## src/rtl/i2c_send.sv

```systemverilog
// Write-only I2C master byte transmitter driving SDA/SCL through open-drain enables.
// Define I2C_SEND_STRETCH_EN to let a slave stretch SCL during the high phases.
module i2c_send #(
  parameter int QUARTER = 30
) (
  input  logic       sysclk,
  input  logic       rst_n,
  input  logic [7:0] tx_data,
  input  logic       tx_valid,
  input  logic       tx_last,
  output logic       tx_ready,
  output logic       sda_oe,
  output logic       scl_oe,
  input  logic       sda_in,
  input  logic       scl_in,
  output logic       busy,
  output logic       byte_done,
  output logic       nak,
  output logic       stop_done
);

  localparam int CW = (QUARTER > 1) ? $clog2(QUARTER) : 1;
  localparam logic [CW-1:0] QMAX = CW'(QUARTER - 1);

  typedef enum logic [3:0] {
    ST_IDLE, ST_START, ST_BIT_LOW, ST_BIT_HIGH, ST_ACK_LOW,
    ST_ACK_HIGH, ST_LOAD, ST_STOP_LOW, ST_STOP_HIGH, ST_STOP_FREE
  } state_e;

  state_e        state_q, state_d;
  logic [CW-1:0] qcnt_q, qcnt_d;
  logic          phase_q, phase_d;
  logic [7:0]    shift_q, shift_d;
  logic [2:0]    idx_q, idx_d;
  logic          last_q, last_d;
  logic          nak_q, nak_d;
  logic          sda_oe_q, sda_oe_d;
  logic          scl_oe_q, scl_oe_d;
  logic          byte_done_q, byte_done_d;
  logic          stop_done_q, stop_done_d;

  logic accept, tick, state_exit, timed, stretch_hold;

  assign tx_ready   = (state_q == ST_IDLE) || (state_q == ST_LOAD);
  assign busy       = (state_q != ST_IDLE);
  assign accept     = tx_valid && tx_ready;
  assign timed      = (state_q != ST_IDLE) && (state_q != ST_LOAD);
  assign tick       = timed && (qcnt_q == QMAX);
  assign state_exit = tick && phase_q;

`ifdef I2C_SEND_STRETCH_EN
  // A slave holding SCL low keeps the high-phase counter parked at zero.
  assign stretch_hold = !scl_in && ((state_q == ST_BIT_HIGH) ||
                                    (state_q == ST_ACK_HIGH) ||
                                    (state_q == ST_STOP_HIGH));
`else
  logic unused_scl_in;
  assign unused_scl_in = scl_in;
  assign stretch_hold  = 1'b0;
`endif

  always_ff @(posedge sysclk or negedge rst_n) begin
    if (!rst_n) begin
      state_q     <= ST_IDLE;
      qcnt_q      <= '0;
      phase_q     <= 1'b0;
      shift_q     <= '0;
      idx_q       <= '0;
      last_q      <= 1'b0;
      nak_q       <= 1'b0;
      sda_oe_q    <= 1'b0;
      scl_oe_q    <= 1'b0;
      byte_done_q <= 1'b0;
      stop_done_q <= 1'b0;
    end else begin
      state_q     <= state_d;
      qcnt_q      <= qcnt_d;
      phase_q     <= phase_d;
      shift_q     <= shift_d;
      idx_q       <= idx_d;
      last_q      <= last_d;
      nak_q       <= nak_d;
      sda_oe_q    <= sda_oe_d;
      scl_oe_q    <= scl_oe_d;
      byte_done_q <= byte_done_d;
      stop_done_q <= stop_done_d;
    end
  end

  always_comb begin
    state_d = state_q;
    shift_d = shift_q;
    idx_d   = idx_q;
    last_d  = last_q;
    nak_d   = nak_q;
    case (state_q)
      ST_IDLE, ST_LOAD: begin
        if (accept) begin
          shift_d = tx_data;
          last_d  = tx_last;
          idx_d   = 3'd7;
          state_d = (state_q == ST_IDLE) ? ST_START : ST_BIT_LOW;
        end
      end
      ST_START:    if (state_exit) state_d = ST_BIT_LOW;
      ST_BIT_LOW:  if (state_exit) state_d = ST_BIT_HIGH;
      ST_BIT_HIGH: begin
        if (state_exit) begin
          shift_d = {shift_q[6:0], 1'b0};
          if (idx_q == 3'd0) begin
            state_d = ST_ACK_LOW;
          end else begin
            idx_d   = idx_q - 3'd1;
            state_d = ST_BIT_LOW;
          end
        end
      end
      ST_ACK_LOW:  if (state_exit) state_d = ST_ACK_HIGH;
      ST_ACK_HIGH: begin
        if (tick && !phase_q) nak_d = sda_in;
        if (state_exit) state_d = (nak_q || last_q) ? ST_STOP_LOW : ST_LOAD;
      end
      ST_STOP_LOW:  if (state_exit) state_d = ST_STOP_HIGH;
      ST_STOP_HIGH: if (state_exit) state_d = ST_STOP_FREE;
      ST_STOP_FREE: if (state_exit) state_d = ST_IDLE;
      default:      state_d = ST_IDLE;
    endcase

    qcnt_d  = qcnt_q;
    phase_d = phase_q;
    if (state_d != state_q || !timed || stretch_hold) begin
      qcnt_d = '0;
      if (state_d != state_q || !timed) phase_d = 1'b0;
    end else if (tick) begin
      qcnt_d  = '0;
      phase_d = 1'b1;
    end else begin
      qcnt_d = qcnt_q + CW'(1);
    end
  end

  // Outputs are registered from the next state so they change with the state.
  always_comb begin
    sda_oe_d    = 1'b0;
    scl_oe_d    = 1'b0;
    byte_done_d = (state_q == ST_ACK_HIGH) && (state_d != ST_ACK_HIGH);
    stop_done_d = (state_q == ST_STOP_FREE) && (state_d == ST_IDLE);
    case (state_d)
      ST_START:     sda_oe_d = 1'b1;
      ST_BIT_LOW: begin
        scl_oe_d = 1'b1;
        sda_oe_d = ~shift_d[7];
      end
      ST_BIT_HIGH:  sda_oe_d = sda_oe_q;
      ST_ACK_LOW:   scl_oe_d = 1'b1;
      ST_LOAD:      scl_oe_d = 1'b1;
      ST_STOP_LOW: begin
        scl_oe_d = 1'b1;
        sda_oe_d = 1'b1;
      end
      ST_STOP_HIGH: sda_oe_d = 1'b1;
      default: begin
        sda_oe_d = 1'b0;
        scl_oe_d = 1'b0;
      end
    endcase
  end

  assign sda_oe    = sda_oe_q;
  assign scl_oe    = scl_oe_q;
  assign byte_done = byte_done_q;
  assign nak       = nak_q;
  assign stop_done = stop_done_q;

endmodule

```

## config.mk

```make
export PLATFORM = asap7
export DESIGN_NAME = i2c_send
export DESIGN_NICKNAME = d
export VERILOG_FILES = /design/src/rtl/i2c_send.sv
export SDC_FILE = /design/constraint.sdc
export NUM_CORES = 1
export LEC_CHECK = 0
export BUFFER_PORTS_ARGS = -buffer_cell BUFx3_ASAP7_75t_R
export CORE_MARGIN = 1.2
export CORE_UTILIZATION = 60
export CORNER = TC
export CTS_BUF_LIST = BUFx4_ASAP7_75t_R BUFx8_ASAP7_75t_R
export CTS_CLUSTER_DIAMETER = 5
export DETAILED_ROUTE_END_ITERATION = 8
export GPL_TIMING_DRIVEN = 1
export PLACE_DENSITY = 0.83
export SETUP_SLACK_MARGIN = 5.0
export SYNTH_ARGS = -nofsm -noshare
export SYNTH_HDL_FRONTEND = slang
export SYNTH_SLANG_ARGS = --single-unit
```

## constraint.sdc

```tcl
# times in ps, capacitances in fF
create_clock -name sysclk -period 634 [get_ports sysclk]
set_clock_uncertainty 15 [all_clocks]
set_input_delay 63.4 -clock sysclk [delete_from_list [all_inputs] [get_ports sysclk]]
set_output_delay 63.4 -clock sysclk [all_outputs]
set_load 0.5 [all_outputs]
```

# Word level (Yosys, flattened, before mapping)
# Cells that the tools add are included.
[op_classes]
div_mod_pow = 0
reduce_logical = 25
muxes = 26
n_bitwise = 1
n_lt_le_gt_ge = 0
shifts = 0
eq_ne = 23
multipliers = 0
n_addsub = 2
[ops]
columns = ["cell", "count"]
rows = [
  ["$mux W4", 9],
  ["$pmux W4 S9", 1],
  ["$eq A4 B3 Y1 const B", 7],
  ["$eq A4 B2 Y1 const B", 4],
  ["$mux W8", 2],
  ["$pmux W8 S2", 1],
  ["$eq A4 B4 Y1 const B", 3],
  ["$mux W3", 4],
  ["$mux W5", 2],
  ["$eq A4 B1 Y1 const B", 2],
  ["$logic_not A4 Y1", 2],
  ["$ne A4 B3 Y1 const B", 2],
  ["$logic_and A1 B1 Y1", 7],
  ["$ne A2 B2 Y1 const B", 3],
  ["$pmux W3 S2", 1],
  ["$add A5 B1 Y5 const B", 1],
  ["$eq A5 B5 Y1 const B", 1],
  ["$mux W1", 4],
  ["$ne A4 B4 Y1", 1],
  ["$reduce_and A2 Y1", 2],
  ["$reduce_and A4 Y1", 1],
  ["$reduce_bool A2 Y1", 2],
  ["$reduce_bool A4 Y1", 1],
  ["$reduce_or A4 Y1", 1],
  ["other kinds (10)", 13],
]
[totals]
mem_bits_ro = 0
ff_bits = 27
wordCells = 89
n_memories = 0
out_inout_bits = 7
ram_bits = 0
latchBits = 0

# Depth between registers and ports, before layout
# Gate-level depths: netlist of run 1.
[logic_depth]
ltp_word = 9
depth_mapped = 9
ltp_nobuf = 7

# Worst setup path after synthesis of run 1
# OpenSTA, ideal clock, no wires.
[synth_path]
path_kind = "reg-to-reg"
start = "reg state_q[2]"
end = "reg qcnt_q[3]"
stages_incl_launch_ff = 10
path_slack_ps = 297.2
t_arrival_ps = 300.1
path_cell_list = "DFFASRHQNx1 BUFx6f XNOR2x1 AOI21x1 AND2x4 AO221x1 BUFx6f OR2x2 OA211x2 AND4x2"
[synth_between]
elab_chain_len = 9
[synth_rtl]
columns = ["item", "line_no", "rtl"]
rows = [
  ["from (decl)", "30", "state_e state_q, state_d;"],
  ["from (signal assigned)", "76", "state_q <= state_d;"],
  ["$ne A4 B3 Y1 / $reduce_bool A4 Y1 (equally long branches)", "47", "assign timed = (state_q != ST_IDLE) && (state_q != ST_LOAD);"],
  ["$logic_and A1 B1 Y1", "47", ""],
  ["$logic_and A1 B1 Y1", "48", "assign tick = timed && (qcnt_q == QMAX);"],
  ["$logic_and A1 B1 Y1", "49", "assign state_exit = tick && phase_q;"],
  ["$mux W4, or another cell as far along", "125", "ST_STOP_FREE: if (state_exit) state_d = ST_IDLE;"],
  ["$pmux W4 S9 *", "96", "case (state_q)"],
  ["named net state_d[2]", "30", ""],
  ["$ne A4 B4 Y1 *", "131", "if (state_d != state_q || !timed || stretch_hold) begin"],
  ["$logic_or A1 B1 Y1 *", "131", ""],
  ["$mux W5 *", "131", ""],
  ["named net qcnt_d[3]", "31", "logic [CW-1:0] qcnt_q, qcnt_d;"],
  ["to (signal assigned)", "77", "qcnt_q <= qcnt_d;"],
  ["to (decl)", "31", ""],
]
# The timed path passes the listed nets; every way through them passes the cells marked *.
# A chain may end at the register's enable or synchronous reset.

# Final worst setup path of run 1
[layout_path]
start = "reg state_q[1]"
end = "reg qcnt_q[2]"
[layout_between]
elab_chain_len = 9
[layout_rtl]
columns = ["item", "line_no"]
rows = [
  ["$ne A4 B3 Y1 / $reduce_bool A4 Y1 (equally long branches)", "47"],
  ["$logic_and A1 B1 Y1", "47"],
  ["$logic_and A1 B1 Y1", "48"],
  ["$logic_and A1 B1 Y1", "49"],
  ["$mux W4, or another cell as far along", "125"],
  ["$pmux W4 S9", "96"],
  ["$ne A4 B4 Y1", "131"],
  ["$logic_or A1 B1 Y1", "131"],
  ["$mux W5 *", "131"],
  ["named net qcnt_d[2]", "31"],
]
# Marked as above.

==> results of run 1 <==
placed cells by master (no fill, tap or decap), types with 2 or more instances in the layout:
cell type,n
AND2x2,9
AND2x4,2
AND3x1,11
AND4x1,6
AND4x2,2
AO21x1,6
AO221x1,7
AO32x1,4
AOI21x1,3
BUFx3,19
BUFx4,3
DFFASRHQNx1,27
INVx1,22
NAND2x1,10
NOR2x1,12
OA211x2,2
OA21x2,5
OAI21x1,9
OR2x2,5
OR3x1,4
OR4x1,2
OR5x1,2
TIEHIx1,27
XOR2x2,2
stage by stage:
stage	setup WS [ps]	power [mW]	hold slack (ps)
CTS	226	0.125	8.23
detailed placement	226	0.101	47.4
floorplan	297	0.0945	27.2
finish	223	0.124	8.53
global route	214	0.129	6.97
global placement	231	0.0998	46.2
logic make-up (layout without fill, tap and decap cells):
family | Yosys count | count (layout) | synth area share
other cells | 1 | 27 | 0.00184
flops | 27 | 27 | 0.431
compound gates | 38 | 38 | 0.191
buf+inv | 32 | 47 | 0.0799
simple gates | 67 | 67 | 0.268
xor+xnor | 4 | 4 | 0.0277
worst paths after layout:
check	startpoint	end	slack, ps	cells after the start
setup reg to reg	state_q[1]	qcnt_q[2]	223	7
max in group asynchronous	rst_n	state_q[1]	568	2
setup / recovery	state_q[1]	qcnt_q[2]	223	7
min in group asynchronous	rst_n	qcnt_q[2]	12	2
hold reg to reg	idx_q[2]	idx_q[2]	46	1
hold / removal	tx_last	last_q	9	2
power by group:
| part | internal [mW] | total (mW) | switching, mW |
|---|---|---|---|
| registers | 0.0542 | 0.0658 | 0.0116 |
| clock network | 0.00908 | 0.0242 | 0.0151 |
| logic | 0.0199 | 0.0345 | 0.0146 |
cells in the mapped netlist:
library cell | number | area share
AND2x2 | 9 | 0.033
AND2x4 | 2 | 0.012
AND3x1 | 11 | 0.041
AND4x1 | 6 | 0.026
AND4x2 | 2 | 0.0098
AO211x2 | 1 | 0.0098
AO21x1 | 6 | 0.022
AO221x1 | 7 | 0.043
AO32x1 | 4 | 0.020
AOI21x1 | 3 | 0.015
BUFx2 | 4 | 0.012
BUFx3 | 3 | 0.011
BUFx6f | 2 | 0.012
DFFASRHQNx1 | 27 | 0.43
INVx1 | 22 | 0.041
INVx4 | 1 | 0.0037
NAND2x1 | 10 | 0.037
NAND3x1 | 1 | 0.0068
NOR2x1 | 12 | 0.044
NOR3x1 | 1 | 0.0068
OA211x2 | 2 | 0.0098
OA21x2 | 5 | 0.022
OA22x2 | 1 | 0.0061
OAI21x1 | 9 | 0.044
OR2x2 | 5 | 0.018
OR3x1 | 4 | 0.015
OR4x1 | 2 | 0.0086
OR5x1 | 2 | 0.0098
TIEHIx1 | 1 | 0.0018
XNOR2x1 | 1 | 0.0074
XNOR2x2 | 1 | 0.0068
XOR2x2 | 2 | 0.014
final cells by class:
class                   instances  area [sq um]
clock buffers                   3         0.306
fillers                       201          9.49
well taps                      44          1.28
multi-input cells             109          11.5
clock inverters                 1        0.0583
repair buffers                 20          1.74
tie cells                      27          1.18
inverters                      23          1.05
flip-flops and latches         27          10.2
repair_timing:
action | in CTS | in global routing
hold buffers | 1 | 0
setup buffers | 0 | 0
resized for setup | 0 | 0
endpoints found under the hold margin | 27 | 0
flip-flops by register name, summed over array words and instances (netlist names):
signal and flops:
shift_q 8, sda_oe 1, phase_q 1, idx_q 3
nak 1, byte_done 1, last_q 1, qcnt_q 5
state_q 4, stop_done 1, scl_oe 1
critical path, cell delays in order, from the launching register on:
cell,delay (ps)
DFFASRHQNx1,105
INVx1,44
AND4x1,49
AO32x1,29
AO221x1,48
OR2x2,29
OA211x2,36
AND4x2,38
layer usage:
metal	track usage	wire length, microns	vias to the layer above
M1	-	-	634
M2	0.155	145	926
M7	0	0	-
M5	0.0246	14	0
M6	0	0	0
M4	0.0193	42	15
M3	0.147	216	131
==> results.json, run 1 <==
{
  "drv_cap": 0,
  "max_freq_mhz": 2440,
  "clk_path_buf_depth": 2,
  "firstDrtPassIters": 4,
  "finalSetupTns_ps": 0,
  "p_per_area_nw_per_um2": 4540,
  "slew_headroom": 0.639,
  "avgSynthCellArea_sq_um": 0.140,
  "grt_pass1_wl_microns": 710,
  "drt-initial-drc-count": 33,
  "grt_max_degree": 28,
  "status": "completed",
  "start_util": 0.643,
  "cts_tree": "done",
  "period_share": 0.648,
  "finalMaxSlewViolations": 0,
  "post-route-util": 0.743,
  "htreeDepth": 1,
  "drcViolationCount": 0,
  "dr_total_vias": 1706,
  "crit_fanout": 12,
  "arrival_ps": 436,
  "place_congestion": 0.496,
  "fin_area_sq_um": 27.4,
  "cts_sinks": 27,
  "ys_warn_count": 1,
  "core_sq_um": 36.9,
  "fin_crit_ps": 411,
  "drtAntennaViolNets": 0,
  "timing.final.hold_violations": 0,
  "worstPathRequired_ps": 660,
  "clockRootBuffer": "BUFx4",
  "port_buffers": 19,
  "cp-start-kind": "register",
  "hold_path.class": "input pin to register",
  "wire_per_inst_microns": 1.65,
  "grt_overflow_total": 0,
  "path_class": "register to register",
  "num_antenna_cells": 0,
  "viasPerCell": 6.72,
  "syn_inst": 169,
  "final_nets": 225,
  "endpoint_kind": "register",
  "drive_above_1_share": 0.262,
  "die_x_microns": 8.69,
  "seq_area_frac_synth": 0.431,
  "die_area_sq_um": 75.5,
  "setup_viol": 0,
  "path_clk_slew_ps": 27,
  "dp_hpwl_microns": 315,
  "placed_area_sq_um": 27.0,
  "peakVddDrop_uv": 1660,
  "die_y_microns": 8.69,
  "synth_cell_types": 32,
  "io_pins": 21,
  "final_cells": 254,
  "ys_seq_elements": 27,
  "leakagePower_nw": 20.2,
  "grt_setup_unrepaired": "false",
  "grtUsageTotal": 0.0709,
  "tightest_slew_ps": 116,
  "rows": 22,
  "dp.cells": 249,
  "routed_wl_microns": 419,
  "insertion_delay_ps": 54,
  "syn2layout_area_growth_pct": 15.5,
  "grt_pass1_vias": 1627,
  "synth_area_sq_um": 23.7,
  "cts_buffers": 3
}
(Power assumes the default switching activity.)
==> run 2: changes to the inputs <==
--- a/config.mk
+++ b/config.mk
@@ -7,13 +7,13 @@
 export LEC_CHECK = 0
 export BUFFER_PORTS_ARGS = -buffer_cell BUFx3_ASAP7_75t_R
 export CORE_MARGIN = 1.2
-export CORE_UTILIZATION = 60
+export CORE_UTILIZATION = 54
 export CORNER = TC
 export CTS_BUF_LIST = BUFx4_ASAP7_75t_R BUFx8_ASAP7_75t_R
 export CTS_CLUSTER_DIAMETER = 5
 export DETAILED_ROUTE_END_ITERATION = 8
 export GPL_TIMING_DRIVEN = 1
-export PLACE_DENSITY = 0.83
+export PLACE_DENSITY = 0.79
 export SETUP_SLACK_MARGIN = 5.0
 export SYNTH_ARGS = -nofsm -noshare
 export SYNTH_HDL_FRONTEND = slang
==> constraint.sdc (replaced) <==
# times in ps, capacitances in fF
create_clock -name sysclk -period 362 [get_ports sysclk]
set_clock_uncertainty 15 [all_clocks]
set_input_delay 36.2 -clock sysclk [delete_from_list [all_inputs] [get_ports sysclk]]
set_output_delay 36.2 -clock sysclk [all_outputs]
set_load 0.5 [all_outputs]
==> results.json, run 2 (synthesis results as in run 1) <==
{
  "grt_pass1_vias": 1759,
  "largest_register": "shift_q",
  "grtUsageTotal": 0.0739,
  "path_clk_slew_ps": 28,
  "final_cell_mix": "34 x BUFx3, 27 x DFFASRHQNx1, 27 x TIEHIx1",
  "grt_setup_unrepaired": "false",
  "viasPerCell": 6.43,
  "timing.final.hold_violations": 0,
  "drive_above_1_share": 0.349,
  "wire_per_inst_microns": 1.63,
  "final_common_cell": "BUFx3",
  "cp-start-kind": "register",
  "die_area_sq_um": 81.5,
  "clockRootBuffer": "BUFx4",
  "io_pins": 21,
  "dr_total_vias": 1827,
  "fin_crit_ps": 344,
  "setup_viol": 0,
  "cts_buffers": 3,
  "finalSetupTns_ps": 0,
  "post-route-util": 0.735,
  "p_per_area_nw_per_um2": 7720,
  "setup_ws_ps": 17.9,
  "hold_path.class": "input pin to register",
  "rows": 23,
  "cts-resized-gates": 0,
  "dp_hpwl_microns": 344,
  "worstPathRequired_ps": 385,
  "drt-initial-drc-count": 80,
  "clk_path_buf_depth": 2,
  "grt_overflow_total": 0,
  "crit_fanout": 6,
  "hold_path_depth": 3,
  "largest_reg_flops": 8,
  "final_nets": 253,
  "cts_tree": "done",
  "rr_worst_depth": 8,
  "grt_pass1_wl_microns": 776,
  "drtAntennaViolNets": 0,
  "path_class": "register to register",
  "port_buffers": 19,
  "placed_area_sq_um": 28.1,
  "firstDrtPassIters": 3,
  "finalMaxSlewViolations": 0,
  "start_util": 0.585,
  "status": "completed",
  "reg_top3": "shift_q x8, qcnt_q x5, state_q x4",
  "syn2layout_area_growth_pct": 25.8,
  "holdWs_ps": 1.08,
  "peakVddDrop_uv": 3240,
  "drv_cap": 0,
  "arrival_ps": 367,
  "place_congestion": 0.508,
  "htreeDepth": 1,
  "leakagePower_nw": 24.2,
  "die_y_microns": 9.03,
  "drcViolationCount": 0,
  "grt_max_degree": 28,
  "die_x_microns": 9.03,
  "insertion_delay_ps": 55,
  "endpoint_kind": "register",
  "num_antenna_cells": 0,
  "max_freq_mhz": 2910,
  "cts_sinks": 27,
  "dp_slack_ps": 12.2,
  "slew_headroom": 0.616,
  "fin_area_sq_um": 29.8,
  "routed_wl_microns": 463,
  "period_share": 0.950,
  "tightest_slew_ps": 123,
  "core_sq_um": 40.6
}
==> run 2: power by group <==
| group | internal, mW | leakage, nW | total, mW | switching (mW) |
|---|---|---|---|---|
| combinational | 0.0409 | 19.3 | 0.0722 | 0.0313 |
| sequential | 0.0950 | 4.48 | 0.112 | 0.0175 |
| clock | 0.0200 | 0.477 | 0.0456 | 0.0255 |
==> run 2: timing repair <==
action                                  CTS  global route
setup buffers                             0             4
hold buffers                             11             2
hold endpoints to repair                 36             2
endpoints found under the setup margin    0             2
==> run 2: routing by layer <==
layer / track usage / vias up / routed length (microns)
M1: - / 689 / -
M2: 0.154 / 1003 / 157
M4: 0.0155 / 16 / 38
M3: 0.164 / 119 / 252
M6: 0 / 0 / 0
M7: 0 / - / 0
M5: 0.0232 / 0 / 14
==> run 2: path summary, 6_finish.rpt <==
path | startpoint | endpoint | slack, ps
min | tx_data[0] | shift_q[0] | 1
min in group asynchronous | rst_n | qcnt_q[1] | 8
min reg2reg | idx_q[2] | idx_q[2] | 45
max | state_q[1] | qcnt_q[3] | 18
max reg2reg | state_q[1] | qcnt_q[3] | 18
max in group asynchronous | rst_n | byte_done | 291
==> run 2: metrics by stage <==
step                      instances  total power, mW
after floorplan                 195            0.166
after global placement          263            0.180
after detailed placement        263            0.183
after CTS                       278            0.229
after global routing            284            0.238
final                           284            0.230
==> run 2: area by class of cell <==
type                       count  area, sq um
tap                           46         1.34
sequential                    27         10.2
timing repair buffer          48         4.07
tie                           27         1.18
clock buffer                   4        0.408
fill                         220         10.7
inverter                      23         1.05
multi-input combinational    109         11.5
==> run 2: critical path: stages, from the launching register on <==
cell,delay [ps]
DFFASRHQNx1,82
BUFx3,34
XOR2x2,35
AND2x2,20
OA21x2,20
AO211x2,28
AND2x2,20
OA211x2,34
AND4x2,37
